==> src/rtl/ifu_fetch_if.sv <==
// rtl/ifu_fetch_if.sv - instruction memory request/response bus between fetch unit and imem
interface ifu_fetch_if;
  logic        imem_req_valid;
  logic        imem_req_ready;
  logic [63:0] imem_req_addr;
  logic        imem_rsp_valid;
  logic [31:0] imem_rsp_data;

  modport master (
    output imem_req_valid,
    output imem_req_addr,
    input  imem_req_ready,
    input  imem_rsp_valid,
    input  imem_rsp_data
  );

  modport slave (
    input  imem_req_valid,
    input  imem_req_addr,
    output imem_req_ready,
    output imem_rsp_valid,
    output imem_rsp_data
  );
endinterface

==> src/rtl/ifu_fetch.sv <==
// rtl/ifu_fetch.sv - instruction fetch unit: credit-limited imem requests, in-order fetch queue, redirect with stale drop
module ifu_fetch #(
  parameter logic [63:0] RESET_PC = 64'h0000_0000_8000_0000,
  parameter int unsigned FQ_DEPTH = 4
) (
  input  logic        core_clk,
  input  logic        core_rst_n,
  input  logic        pause_ifu,
  input  logic        branch_ifu_taken,
  input  logic [63:0] branch_ifu_pc,
  ifu_fetch_if.master imem,
  output logic        ifu_dfu_valid,
  output logic [63:0] ifu_dfu_pc,
  output logic [31:0] ifu_dfu_inst,
  output logic        ifu_err
);
  localparam int PW = $clog2(FQ_DEPTH);
  localparam int CW = PW + 1;
  localparam logic [CW:0] DEPTH_C = (CW+1)'(FQ_DEPTH);

  typedef enum logic [1:0] {IDLE, FETCH, DRAIN} state_e;

  state_e        state_q;
  logic [63:0]   fetch_pc_q, rsp_pc_q;
  logic [CW-1:0] outstanding_q, count_q, drop_cnt_q;
  logic [PW-1:0] rd_ptr_q, wr_ptr_q;
  logic [63:0]   fq_pc_q   [FQ_DEPTH];
  logic [31:0]   fq_inst_q [FQ_DEPTH];
  logic          dfu_valid_q, err_q;
  logic [63:0]   dfu_pc_q;
  logic [31:0]   dfu_inst_q;

  logic          pop, credit, req_valid, req_fire, rsp_ok, push, spurious;
  logic [CW:0]   occupancy;
  logic [CW-1:0] outstanding_d, count_d, drop_cnt_d;
  logic [PW-1:0] rd_ptr_d, wr_ptr_d;
  logic [63:0]   redirect_pc, head_pc;
  logic [31:0]   head_inst;

  assign redirect_pc = branch_ifu_pc & ~64'h3;

  always_comb begin
    pop        = dfu_valid_q & ~pause_ifu & ~branch_ifu_taken;
    // Buffered entries plus in-flight requests must never exceed the queue size.
    occupancy  = {1'b0, outstanding_q} + {1'b0, count_q} - (CW+1)'(pop);
    credit     = occupancy < DEPTH_C;
    req_valid  = (state_q == FETCH) & credit & ~branch_ifu_taken;
    req_fire   = req_valid & imem.imem_req_ready;
    spurious   = imem.imem_rsp_valid & (outstanding_q == '0);
    rsp_ok     = imem.imem_rsp_valid & (outstanding_q != '0);
    push       = rsp_ok & (drop_cnt_q == '0) & ~branch_ifu_taken;
    outstanding_d = outstanding_q + CW'(req_fire) - CW'(rsp_ok);
    if (branch_ifu_taken) begin
      drop_cnt_d = outstanding_q - CW'(rsp_ok);
      count_d    = '0;
      rd_ptr_d   = wr_ptr_q;
      wr_ptr_d   = wr_ptr_q;
    end else begin
      drop_cnt_d = drop_cnt_q - CW'(rsp_ok & (drop_cnt_q != '0));
      count_d    = count_q + CW'(push) - CW'(pop);
      rd_ptr_d   = rd_ptr_q + PW'(pop);
      wr_ptr_d   = wr_ptr_q + PW'(push);
    end
    // Next head may be the entry being written this cycle.
    head_pc   = fq_pc_q[rd_ptr_d];
    head_inst = fq_inst_q[rd_ptr_d];
    if (push && (rd_ptr_d == wr_ptr_q)) begin
      head_pc   = rsp_pc_q;
      head_inst = imem.imem_rsp_data;
    end
  end

  assign imem.imem_req_valid = req_valid;
  assign imem.imem_req_addr  = fetch_pc_q;

  always_ff @(posedge core_clk) begin
    if (push) begin
      fq_pc_q[wr_ptr_q]   <= rsp_pc_q;
      fq_inst_q[wr_ptr_q] <= imem.imem_rsp_data;
    end
  end

  always_ff @(posedge core_clk or negedge core_rst_n) begin
    if (!core_rst_n) begin
      state_q       <= IDLE;
      fetch_pc_q    <= RESET_PC;
      rsp_pc_q      <= RESET_PC;
      outstanding_q <= '0;
      count_q       <= '0;
      drop_cnt_q    <= '0;
      rd_ptr_q      <= '0;
      wr_ptr_q      <= '0;
      dfu_valid_q   <= 1'b0;
      dfu_pc_q      <= '0;
      dfu_inst_q    <= '0;
      err_q         <= 1'b0;
    end else begin
      case (state_q)
        IDLE:    state_q <= FETCH;
        FETCH:   if (branch_ifu_taken && (drop_cnt_d != '0)) state_q <= DRAIN;
        DRAIN:   if (drop_cnt_d == '0) state_q <= FETCH;
        default: state_q <= IDLE;
      endcase
      outstanding_q <= outstanding_d;
      count_q       <= count_d;
      drop_cnt_q    <= drop_cnt_d;
      rd_ptr_q      <= rd_ptr_d;
      wr_ptr_q      <= wr_ptr_d;
      if (branch_ifu_taken) begin
        fetch_pc_q <= redirect_pc;
        rsp_pc_q   <= redirect_pc;
      end else begin
        if (req_fire) fetch_pc_q <= fetch_pc_q + 64'd4;
        if (push)     rsp_pc_q   <= rsp_pc_q + 64'd4;
      end
      if (count_d != '0) begin
        dfu_valid_q <= 1'b1;
        dfu_pc_q    <= head_pc;
        dfu_inst_q  <= head_inst;
      end else begin
        dfu_valid_q <= 1'b0;
      end
      if (spurious) err_q <= 1'b1;
    end
  end

  assign ifu_dfu_valid = dfu_valid_q;
  assign ifu_dfu_pc    = dfu_pc_q;
  assign ifu_dfu_inst  = dfu_inst_q;
  assign ifu_err       = err_q;
endmodule

==> src/flat_wrapper.sv <==
// flat-port wrapper written by rule: the top's interface ports become plain ports
module ifu_fetch_flat 
#(
  parameter logic [63:0] RESET_PC = 64'h0000_0000_8000_0000,
  parameter int unsigned FQ_DEPTH = 4
)
  (core_clk, core_rst_n, pause_ifu, branch_ifu_taken, branch_ifu_pc, ifu_dfu_valid, ifu_dfu_pc, ifu_dfu_inst, ifu_err, imem_imem_req_valid, imem_imem_req_addr, imem_imem_req_ready, imem_imem_rsp_valid, imem_imem_rsp_data);
  ifu_fetch_if imem_i ();
  input  logic core_clk;
  input  logic core_rst_n;
  input  logic pause_ifu;
  input  logic branch_ifu_taken;
  input  logic [63:0] branch_ifu_pc;
  output logic ifu_dfu_valid;
  output logic [63:0] ifu_dfu_pc;
  output logic [31:0] ifu_dfu_inst;
  output logic ifu_err;
  output wire logic [$bits(imem_i.imem_req_valid)-1:0] imem_imem_req_valid;
  output wire logic [$bits(imem_i.imem_req_addr)-1:0] imem_imem_req_addr;
  input wire logic [$bits(imem_i.imem_req_ready)-1:0] imem_imem_req_ready;
  input wire logic [$bits(imem_i.imem_rsp_valid)-1:0] imem_imem_rsp_valid;
  input wire logic [$bits(imem_i.imem_rsp_data)-1:0] imem_imem_rsp_data;
  assign imem_imem_req_valid = imem_i.imem_req_valid;
  assign imem_imem_req_addr = imem_i.imem_req_addr;
  assign imem_i.imem_req_ready = imem_imem_req_ready;
  assign imem_i.imem_rsp_valid = imem_imem_rsp_valid;
  assign imem_i.imem_rsp_data = imem_imem_rsp_data;
  ifu_fetch #(.RESET_PC(RESET_PC), .FQ_DEPTH(FQ_DEPTH)) u_core (.core_clk(core_clk), .core_rst_n(core_rst_n), .pause_ifu(pause_ifu), .branch_ifu_taken(branch_ifu_taken), .branch_ifu_pc(branch_ifu_pc), .imem(imem_i), .ifu_dfu_valid(ifu_dfu_valid), .ifu_dfu_pc(ifu_dfu_pc), .ifu_dfu_inst(ifu_dfu_inst), .ifu_err(ifu_err));
endmodule
==> config.mk <==
export PLATFORM = asap7
export DESIGN_NAME = ifu_fetch_flat
export DESIGN_NICKNAME = d
export VERILOG_FILES = /design/src/rtl/ifu_fetch_if.sv /design/src/rtl/ifu_fetch.sv /design/src/flat_wrapper.sv
export SDC_FILE = /design/constraint.sdc
export NUM_CORES = 1
export LEC_CHECK = 0
export ABC_AREA = 1
export BUFFER_PORTS_ARGS = -buffer_cell BUFx4_ASAP7_75t_R
export CAP_MARGIN = 5
export CORE_ASPECT_RATIO = 0.8
export CORE_MARGIN = 1
export CORE_UTILIZATION = 29
export CORNER = BC
export CTS_CLUSTER_DIAMETER = 8
export CTS_CLUSTER_SIZE = 16
export DETAILED_ROUTE_END_ITERATION = 8
export PLACE_DENSITY = 0.46
export SLEW_MARGIN = 20
export SYNTH_ARGS = -nofsm -noshare
export SYNTH_HDL_FRONTEND = slang
export SYNTH_SLANG_ARGS = --single-unit
==> constraint.sdc <==
# times in ps, capacitances in fF
create_clock -name core_clk -period 730 [get_ports core_clk]
set_input_delay 73 -clock core_clk [delete_from_list [all_inputs] [get_ports core_clk]]
set_output_delay 73 -clock core_clk [all_outputs]
set_load 5 [all_outputs]
==> results_dict.tcl, run 1 <==
set metrics [dict create \
    die_area_um2 1932 \
    postCtsSetupBuffers 0 \
    cp.required_ps 786 \
    wl_m3_um 6548 \
    cp_slowest_cell "AND2x2" \
    yosys.area.top_type_share_pct 21.49 \
    wl_m2_um 6233 \
    finalSetupTns_ps 0 \
    layout_common_cells "590 x INVx1, 556 x NAND2x1, 457 x AOI21x1" \
    start_kind "primary input" \
    rsz0062_at_grt "false" \
    ir_worst_vdd_mv 3.850 \
    ys_warn_count 1 \
    path_max_fanout 48 \
    critical-path-max-stage-delay_ps 41 \
    powerDensity_nw_per_um2 12740 \
    cts_tree "done" \
    grt_pass1_wl_um 20340 \
    cts_made_buffers 55 \
    path_cells "BUFx4 -> INVx2 -> AND3x4 -> NAND2x2 -> INVx2 -> OR2x2 -> AND2x2 -> FAx1 -> NOR2x1 -> NOR2x1 -> OA21x2 -> BUFx6f -> AND2x2 -> AOI21x1" \
    floorplan.rows 138 \
    seq_area_frac_synth_pct 38.94 \
    cp.depth 14 \
    port_buffers 258 \
    hold_violations 0 \
    ys_top_cells_by_area "DFFHQNx1 21%, DFFASRHQNx1 17%, AOI21x1 10%, NAND2x1 9.6%, AO21x1 6.9%" \
    yosys.cell_types.count 44 \
    drt-total-wl_um 14010 \
    setup-violations-final 0 \
    hold-worst-slack_ps 20.39 \
    worst_pin_slew_ps 312.1 \
    cts_root_buf "BUFx16f" \
    min_period_over_period_pct 60.96 \
    clkTransAtPathRegs_ps 11 \
    gp_congestion 0.5659 \
    leakage_uw 0.3327 \
    drive_gt1_share_pct 18.64 \
    clockBufferDepth 3 \
    htree_levels 2 \
    nets 4574 \
    cts_hold_buf 2 \
    fp.dieH_um 39.52 \
    placed_cells_incl_taps 4755 \
    via_per_inst 7.288 \
    slew_viol_final 0 \
    die_w_um 48.90 \
    syn_area_um2 510.3 \
    hold_depth 3 \
    synth_area_per_cell_um2 0.1226 \
    cp.arrival_ps 501 \
    fmaxAchievable_mhz 2247 \
    cp_top_family "simple AND/OR/NAND/NOR gates" \
    ioPinCount 265 \
    clkLatencyLatePin_ps 78 \
    max_slew_margin_pct 2.481 \
    grt_max_degree 97 \
    synth-seq-cells 611 \
    total_power_uw 7301 \
    synth_top_area_cell "DFFHQNx1" \
    grt_pass1_vias 31740 \
    fin_crit_ps 445.0 \
    crit_type "primary input to flop" \
    drc 0 \
    wl_m4_um 877 \
    synth_cells 4162 \
    reg2reg_depth 8 \
    cp-end-kind "flop" \
    stdcell_area_um2 573.3 \
    final_common_cell "INVx1" \
    clock_skew_ps 11.95 \
    min_path_type "primary input to flop" \
    clock_sinks 611 \
    grt_overflow 0 \
    start_util_pct 29.22 \
    syn_to_final_growth_pct 12.35 \
    drtIter0Drc 615 \
    synthFlopType "DFFHQNx1" \
    core-area_um2 1746 \
    stdcell_count 4862 \
    place_area_um2 539.6 \
    place_hpwl_um 9267 \
    ant_nets 0 \
    drt_first_pass_iters 4 \
    crit_buf_inv 4 \
    status "completed" \
    grt.total_usage_pct 8.588 \
    drt-wirelength-per-cell_um 2.882 \
    cts-resized-gates 0 \
    maxCapViolCount 0 \
    vias 35440 \
    async_flop_share_pct 38.46 \
    diodes 0 \
]
## layout make-up
| class | count | area (µm²) |
|---|---|---|
| clock inverter | 20 | 4.287 |
| clock buffer | 82 | 28.30 |
| inverter | 598 | 26.38 |
| tap | 346 | 10.09 |
| multi-input combinational | 2647 | 261.6 |
| fill | 8639 | 1173 |
| timing repair buffer | 319 | 33.52 |
| sequential | 611 | 198.7 |
| tie | 239 | 10.45 |
## metal layers
metal,vias to the layer above,part of all wire [%],GRT usage (%)
M7,-,0,0
M4,329,6.3,2.001
M5,0,2.5,1.489
M3,1354,47,16.96
M1,13500,-,-
M2,20250,44,21.46
M6,0,0,0
## cell families after synthesis
kind of cell	after synthesis	share of synthesized area (%)
and+or+nand+nor	1451	25.84
xor gates and xnor gates	53	1.666
DFF	611	38.94
adders and majority gates	1	0.04000
buffers and inverters	902	9.852
AOI/OAI and AO/OA	1142	23.64
other	2	0.01714
## metrics by stage
stage	util (%)	setup WS [ps]
after floorplan	-	391.9
after global placement	30.88	240.5
after detailed placement	30.90	231.5
after CTS	32.77	274.9
after global routing	32.83	256.6
final	32.83	285.0
## final timing paths
kind                       slack, ps                       endpoint                     startpoint
max reg2reg                      287           u_core.fq_pc_q[0][6]        u_core.outstanding_q[2]
max in group asynchronous        554           u_core.drop_cnt_q[0]                     core_rst_n
min                               20  u_core.imem.imem_req_addr[35]              branch_ifu_pc[35]
max                              285        u_core.ifu_dfu_inst[26]               branch_ifu_taken
min in group asynchronous         20         u_core.ifu_dfu_inst[6]                     core_rst_n
min reg2reg                       43  u_core.imem.imem_req_addr[20]  u_core.imem.imem_req_addr[20]
## Yosys cell counts, types with 3 or more instances
master and number:
BUFx6f 5, XOR2x2 52, AND4x1 19, AO221x1 6
OR4x1 29, DFFHQNx1 376, OA211x2 9, OAI21x1 168
AOI21x1 457, BUFx2 234, AND2x2 193, INVx2 6
NOR2x1 368, OA22x2 3, DFFASRHQNx1 235, OA21x2 86
NAND3x1 35, NOR3x1 6, NAND2x1 560, INVx1 590
OR2x2 52, OR3x1 5, AO21x1 405, BUFx4f 16
BUFx3 47, AOI22x1 4, AND3x1 170
## power breakdown
| group | internal (µW) | switching, µW | leakage (µW) |
|---|---|---|---|
| Sequential | 2060 | 297 | 0.0872 |
| Combinational | 1270 | 1880 | 0.214 |
| Clock | 1180 | 603 | 0.0311 |
| Total | 4520 | 2780 | 0.333 |
## worst min-delay path, cell delays in order
cell and delay [ps]:
BUFx4 16, NAND2x1 11, OAI21x1 7
## flip-flops by register name, indices dropped and copies added, names as in the netlist
register,count
u_core.wr_ptr_q,2
u_core.fq_pc_q,248
u_core.drop_cnt_q,3
u_core.fq_inst_q,128
u_core.ifu_dfu_valid,1
u_core.outstanding_q,3
u_core.ifu_dfu_inst,32
u_core.state_q,2
u_core.rsp_pc_q,62
u_core.imem.imem_req_addr,62
u_core.ifu_dfu_pc,62
u_core.rd_ptr_q,2
u_core.count_q,3
u_core.ifu_err,1
Power figures use the tool's default switching activity.
==> inputs of run 2 (changes only) <==
Settings changed: PLACE_DENSITY 0.46 to 0.48.
Clock period 730 ps to 384 ps, I/O delays scaled along.
==> results_dict.tcl, run 2 (synthesis results as in run 1) <==
set metrics [dict create \
    grt_pass1_vias 32720 \
    gp_congestion 0.5551 \
    grt_max_degree 95 \
    drt-total-wl_um 13900 \
    finalWorstSetupSlack_ps 29.95 \
    leakage_uw 0.3481 \
    min_path_type "primary input to asynchronous set/reset pin" \
    rr_startpoint "u_core.outstanding_q[0]" \
    htree_levels 2 \
    floorplan.rows 138 \
    powerDensity_nw_per_um2 23310 \
    grt_overflow 0 \
    top_regs "u_core.fq_pc_q (248), u_core.fq_inst_q (128)" \
    rsz0062_at_grt "false" \
    start_kind "flop" \
    post-place-ws_ps 26.19 \
    grt_pass1_wl_um 20310 \
    ioPinCount 265 \
    port_buffers 258 \
    drtIter0Drc 590 \
    clock_sinks 611 \
    cp_top_family "simple AND/OR/NAND/NOR gates" \
    min_period_over_period_pct 92.20 \
    reg2reg_depth 12 \
    crit_type "flop to flop" \
    slew_viol_final 0 \
    clockBufferDepth 3 \
    path_cells "AND3x2 -> NOR2x2 -> AND3x4 -> AND2x2 -> FAx1 -> NOR2x1 -> NOR2x1 -> OA21x2 -> BUFx6f -> BUFx6f -> AND2x2 -> AOI21x1" \
    core-area_um2 1746 \
    drc 0 \
    critical-path-max-stage-delay_ps 47 \
    max_flop_register "u_core.fq_pc_q" \
    fill_cells 8613 \
    largest_reg_flops 248 \
    r2r_slack_ps 30 \
    die_w_um 48.90 \
    ir_worst_vdd_mv 13.46 \
    status "completed" \
    finalSetupTns_ps 0 \
    drt-wirelength-per-cell_um 2.704 \
    final_common_cell "INVx1" \
    nets 4853 \
    drive_gt1_share_pct 23.36 \
    cts_root_buf "BUFx16f" \
    cp_slowest_cell "DFFASRHQNx1" \
    hold_violations 0 \
    maxCapViolCount 0 \
    fmaxAchievable_mhz 2824 \
    fp.dieH_um 39.52 \
    clkTransAtPathRegs_ps 12 \
    diodes 0 \
    worstReg2RegEnd "u_core.ifu_dfu_inst[2]" \
    layout_common_cells "590 x INVx1, 556 x NAND2x1, 457 x AOI21x1" \
    cp-end-kind "flop" \
    cts_made_buffers 55 \
    max_slew_margin_pct 35.40 \
    place_hpwl_um 9582 \
    via_per_inst 7.104 \
    ant_nets 0 \
    cp.required_ps 440 \
    cp.arrival_ps 410 \
    cts_tree "done" \
    clkLatencyLatePin_ps 76 \
    clock_skew_ps 10.56 \
    grt.total_usage_pct 8.494 \
    vias 36520 \
    die_area_um2 1932 \
    path_max_fanout 24 \
    syn_to_final_growth_pct 16.51 \
    worst_pin_slew_ps 206.7 \
    start_util_pct 29.22 \
    crit_buf_inv 2 \
    fin_crit_ps 354.0 \
    setup-violations-final 0 \
    drt_first_pass_iters 4 \
]
==> run 2: worst max-delay path by stage <==
stage,cells past startpoint,startpoint,to,slack (ps)
finish,12,u_core.outstanding_q[0],u_core.ifu_dfu_inst[2],30
CTS,14,u_core.ifu_dfu_valid,u_core.ifu_dfu_inst[2],33
global placement,15,branch_ifu_taken,u_core.ifu_dfu_pc[9],32
detailed placement,15,branch_ifu_taken,u_core.ifu_dfu_inst[2],26
global route,12,u_core.outstanding_q[0],u_core.ifu_dfu_inst[2],11
floorplan,15,u_core.outstanding_q[2],u_core.ifu_dfu_inst[10],64
==> run 2: report_power, final <==
part / total, µW / leakage [µW] / switching (µW) / internal [µW]
clock network: 3240 / 0.0293 / 1150 / 2090
registers: 4480 / 0.0872 / 558 / 3920
logic: 6140 / 0.232 / 3630 / 2510
total: 13900 / 0.348 / 5340 / 8520
==> run 2: metrics by stage <==
stage          instances  total power, µW  area [µm²]  hold WS [ps]  util, %
6_report            5140            13860       594.5         11.82    34.04
5_1_grt             5140            14370       594.5         4.790    34.04
4_1_cts             5140            13980       594.5        0.1856    34.04
3_5_place_dp        4806            10650       546.2         42.21    31.27
3_3_place_gp        4806            10630       546.2         42.49    31.27
2_1_floorplan       4399             9458       520.7         12.61        -
==> run 2: layer usage <==
layer,up-vias,share of wire (%),track usage [%],wire length (µm)
M7,-,0,0,0
M6,0,0,0,0
M5,0,2.5,1.528,353
M4,309,6.4,2.027,887
M3,1364,46,16.49,6455
M2,20780,45,21.48,6201
M1,14060,-,-,-
==> run 2: layout make-up <==
class	count	area (µm²)	area share [%]
clock buffers	75	26.07	4.385
clock inverters	26	5.293	0.8902
inverters	598	26.38	4.436
multi-input cells	2647	261.6	43.99
flip-flops and latches	611	198.7	33.43
well taps	346	10.09	1.697
tie cells	239	10.45	1.758
repair buffers	598	55.96	9.412
==> run 2: repair_timing <==
action / in CTS / in global routing
endpoints found under the setup margin: 0 / 0
setup buffers: 0 / 0
endpoints found under the hold margin: 325 / 0
hold buffers: 233 / 0
gates resized for setup: 0 / 0
==> run 2: worst reg2reg max path, stage by stage, from the launching register on <==
cell and delay, ps:
DFFASRHQNx1 47, AND3x2 30, NOR2x2 16, AND3x4 27
AND2x2 23, FAx1 37, NOR2x1 15, NOR2x1 12
OA21x2 23, BUFx6f 24, BUFx6f 25, AND2x2 45
AOI21x1 9
==> inputs of run 3 (changes only) <==
Settings changed: PLACE_DENSITY 0.48 to 0.46.
Clock period 384 ps to 330 ps, I/O delays scaled along.
==> results_dict.tcl, run 3 (synthesis results as in run 1) <==
set metrics [dict create \
    clock_sinks 611 \
    final_common_cell "INVx1" \
    wl_m3_um 6662 \
    fp.dieH_um 39.52 \
    cp_slowest_cell "DFFASRHQNx1" \
    clock_skew_ps 10.69 \
    hold-worst-slack_ps 8.267 \
    cts_root_buf "BUFx16f" \
    cp-end-kind "flop" \
    path_cells "INVx1 -> AND3x4 -> NOR2x1 -> OR2x2 -> AND2x4 -> FAx1 -> NOR2x1 -> NOR2x1 -> OA21x2 -> BUFx12f -> BUFx12f -> BUFx12f -> AND2x2 -> AOI21x1" \
    cts_tree "done" \
    grt_overflow 0 \
    drt-total-wl_um 14390 \
    hold_violations 0 \
    clkLatencyLatePin_ps 77 \
    leakage_uw 0.3728 \
    worst_pin_slew_ps 177.1 \
    critical-path-max-stage-delay_ps 43 \
    drt-wirelength-per-cell_um 2.697 \
    port_buffers 258 \
    cts_made_buffers 55 \
    vias 37610 \
    cp_top_family "simple AND/OR/NAND/NOR gates" \
    grt_pass1_wl_um 20830 \
    drive_gt1_share_pct 26.44 \
    floorplan.rows 138 \
    slew_viol_final 0 \
    core-area_um2 1746 \
    via_per_inst 7.052 \
    grt_max_degree 66 \
    die_w_um 48.90 \
    wl_m2_um 6439 \
    drc 0 \
    syn_to_final_growth_pct 20.76 \
    drtIter0Drc 587 \
    status "finished with violations" \
    top_regs "u_core.fq_pc_q (248), u_core.fq_inst_q (128)" \
    ioPinCount 265 \
    nets 5044 \
    finalWorstSetupSlack_ps -1.695 \
    crit_type "flop to flop" \
    finalSetupTns_ps -4.517 \
    min_path_type "primary input to flop" \
    crit_buf_inv 4 \
    cp.arrival_ps 390 \
    ant_nets 0 \
    powerDensity_nw_per_um2 27250 \
    diodes 0 \
    place_hpwl_um 10320 \
    path_max_fanout 14 \
    gp_congestion 0.5691 \
    fin_crit_ps 331.7 \
    layout_common_cells "590 x INVx1, 551 x NAND2x1, 457 x AOI21x1" \
    start_util_pct 29.22 \
    max_flop_register "u_core.fq_pc_q" \
    clockBufferDepth 3 \
    htree_levels 2 \
    max_slew_margin_pct 44.67 \
    drt_first_pass_iters 4 \
    ir_worst_vdd_mv 8.234 \
    violations "setup timing" \
    grt.total_usage_pct 8.744 \
    wl_m4_um 944 \
    rsz0062_at_grt "true" \
    start_kind "flop" \
    maxCapViolCount 0 \
    min_period_over_period_pct 100.5 \
    die_area_um2 1932 \
    cp.required_ps 388 \
    fmaxAchievable_mhz 3015 \
    grt_pass1_vias 33520 \
    setup-violations-final 4 \
    clkTransAtPathRegs_ps 11 \
    largest_reg_flops 248 \
]
[run 3: cell count changes in the layout (fill, tap and decap cells not counted), sizes merged]
cell     change
BUF        +199
CKINVDC      -3
INV          -2
[run 3: tightest hold or removal path, stage by stage]
cell	delay (ps)
BUFx2	11
BUFx4	17
BUFx2	17
AOI21x1	9
AOI21x1	7
[run 3: repair_timing]
action	4_1_cts	5_1_grt
endpoints found under the setup margin	0	62
endpoints found under the hold margin	313	0
hold buffers	306	0
setup buffers	0	18
resized for setup	0	47
[run 3: final cells by class]
| cell class | count | area [µm²] |
|---|---|---|
| tie cells | 239 | 10.45 |
| clock buffers | 83 | 28.65 |
| inverters | 598 | 26.38 |
| multi-input cells | 2647 | 262.1 |
| fillers | 8749 | 1130 |
| repair buffers | 789 | 75.83 |
| clock inverters | 21 | 4.039 |
| well taps | 346 | 10.09 |
| flip-flops and latches | 611 | 198.7 |
[run 3: worst paths after layout]
path	start	endpoint	slack [ps]	cells after the start
min	imem_imem_rsp_data[28]	u_core.ifu_dfu_inst[28]	8	5
max in group asynchronous	core_rst_n	u_core.ifu_dfu_pc[11]	248	5
min in group asynchronous	core_rst_n	u_core.imem.imem_req_addr[31]	21	4
min reg2reg	u_core.imem.imem_req_addr[17]	u_core.imem.imem_req_addr[17]	43	1
max	u_core.ifu_dfu_valid	u_core.ifu_dfu_inst[27]	-2	14
max reg2reg	u_core.ifu_dfu_valid	u_core.ifu_dfu_inst[27]	-2	14
[run 3: metal layers]
layer	vias up	global-route usage [%]	share of wire [%]
M2	21410	22.34	45
M4	312	1.938	6.6
M3	1449	16.98	46
M1	14440	-	-
M6	0	0	0
M5	0	1.446	2.4
M7	-	0	0
[run 3: report_power, final]
part           leakage, µW  switching (µW)  internal (µW)  total [µW]
clock network       0.0313            1320           2640        3960
registers           0.0872             583           4560        5150
logic                0.254            4410           3280        7690
total                0.373            6320          10500       16800
[run 3: metrics by stage]
step	setup slack (ps)	power [µW]	utilization (%)	std cells	area [µm²]
6_report	-1.695	16790	35.29	5334	616.2
5_1_grt	-9.230	17390	35.29	5334	616.2
4_1_cts	2.527	16740	35.07	5319	612.6
3_5_place_dp	4.713	12610	31.93	4909	557.6
3_3_place_gp	6.249	12590	31.93	4909	557.6
2_1_floorplan	10.02	11010	-	4399	520.7
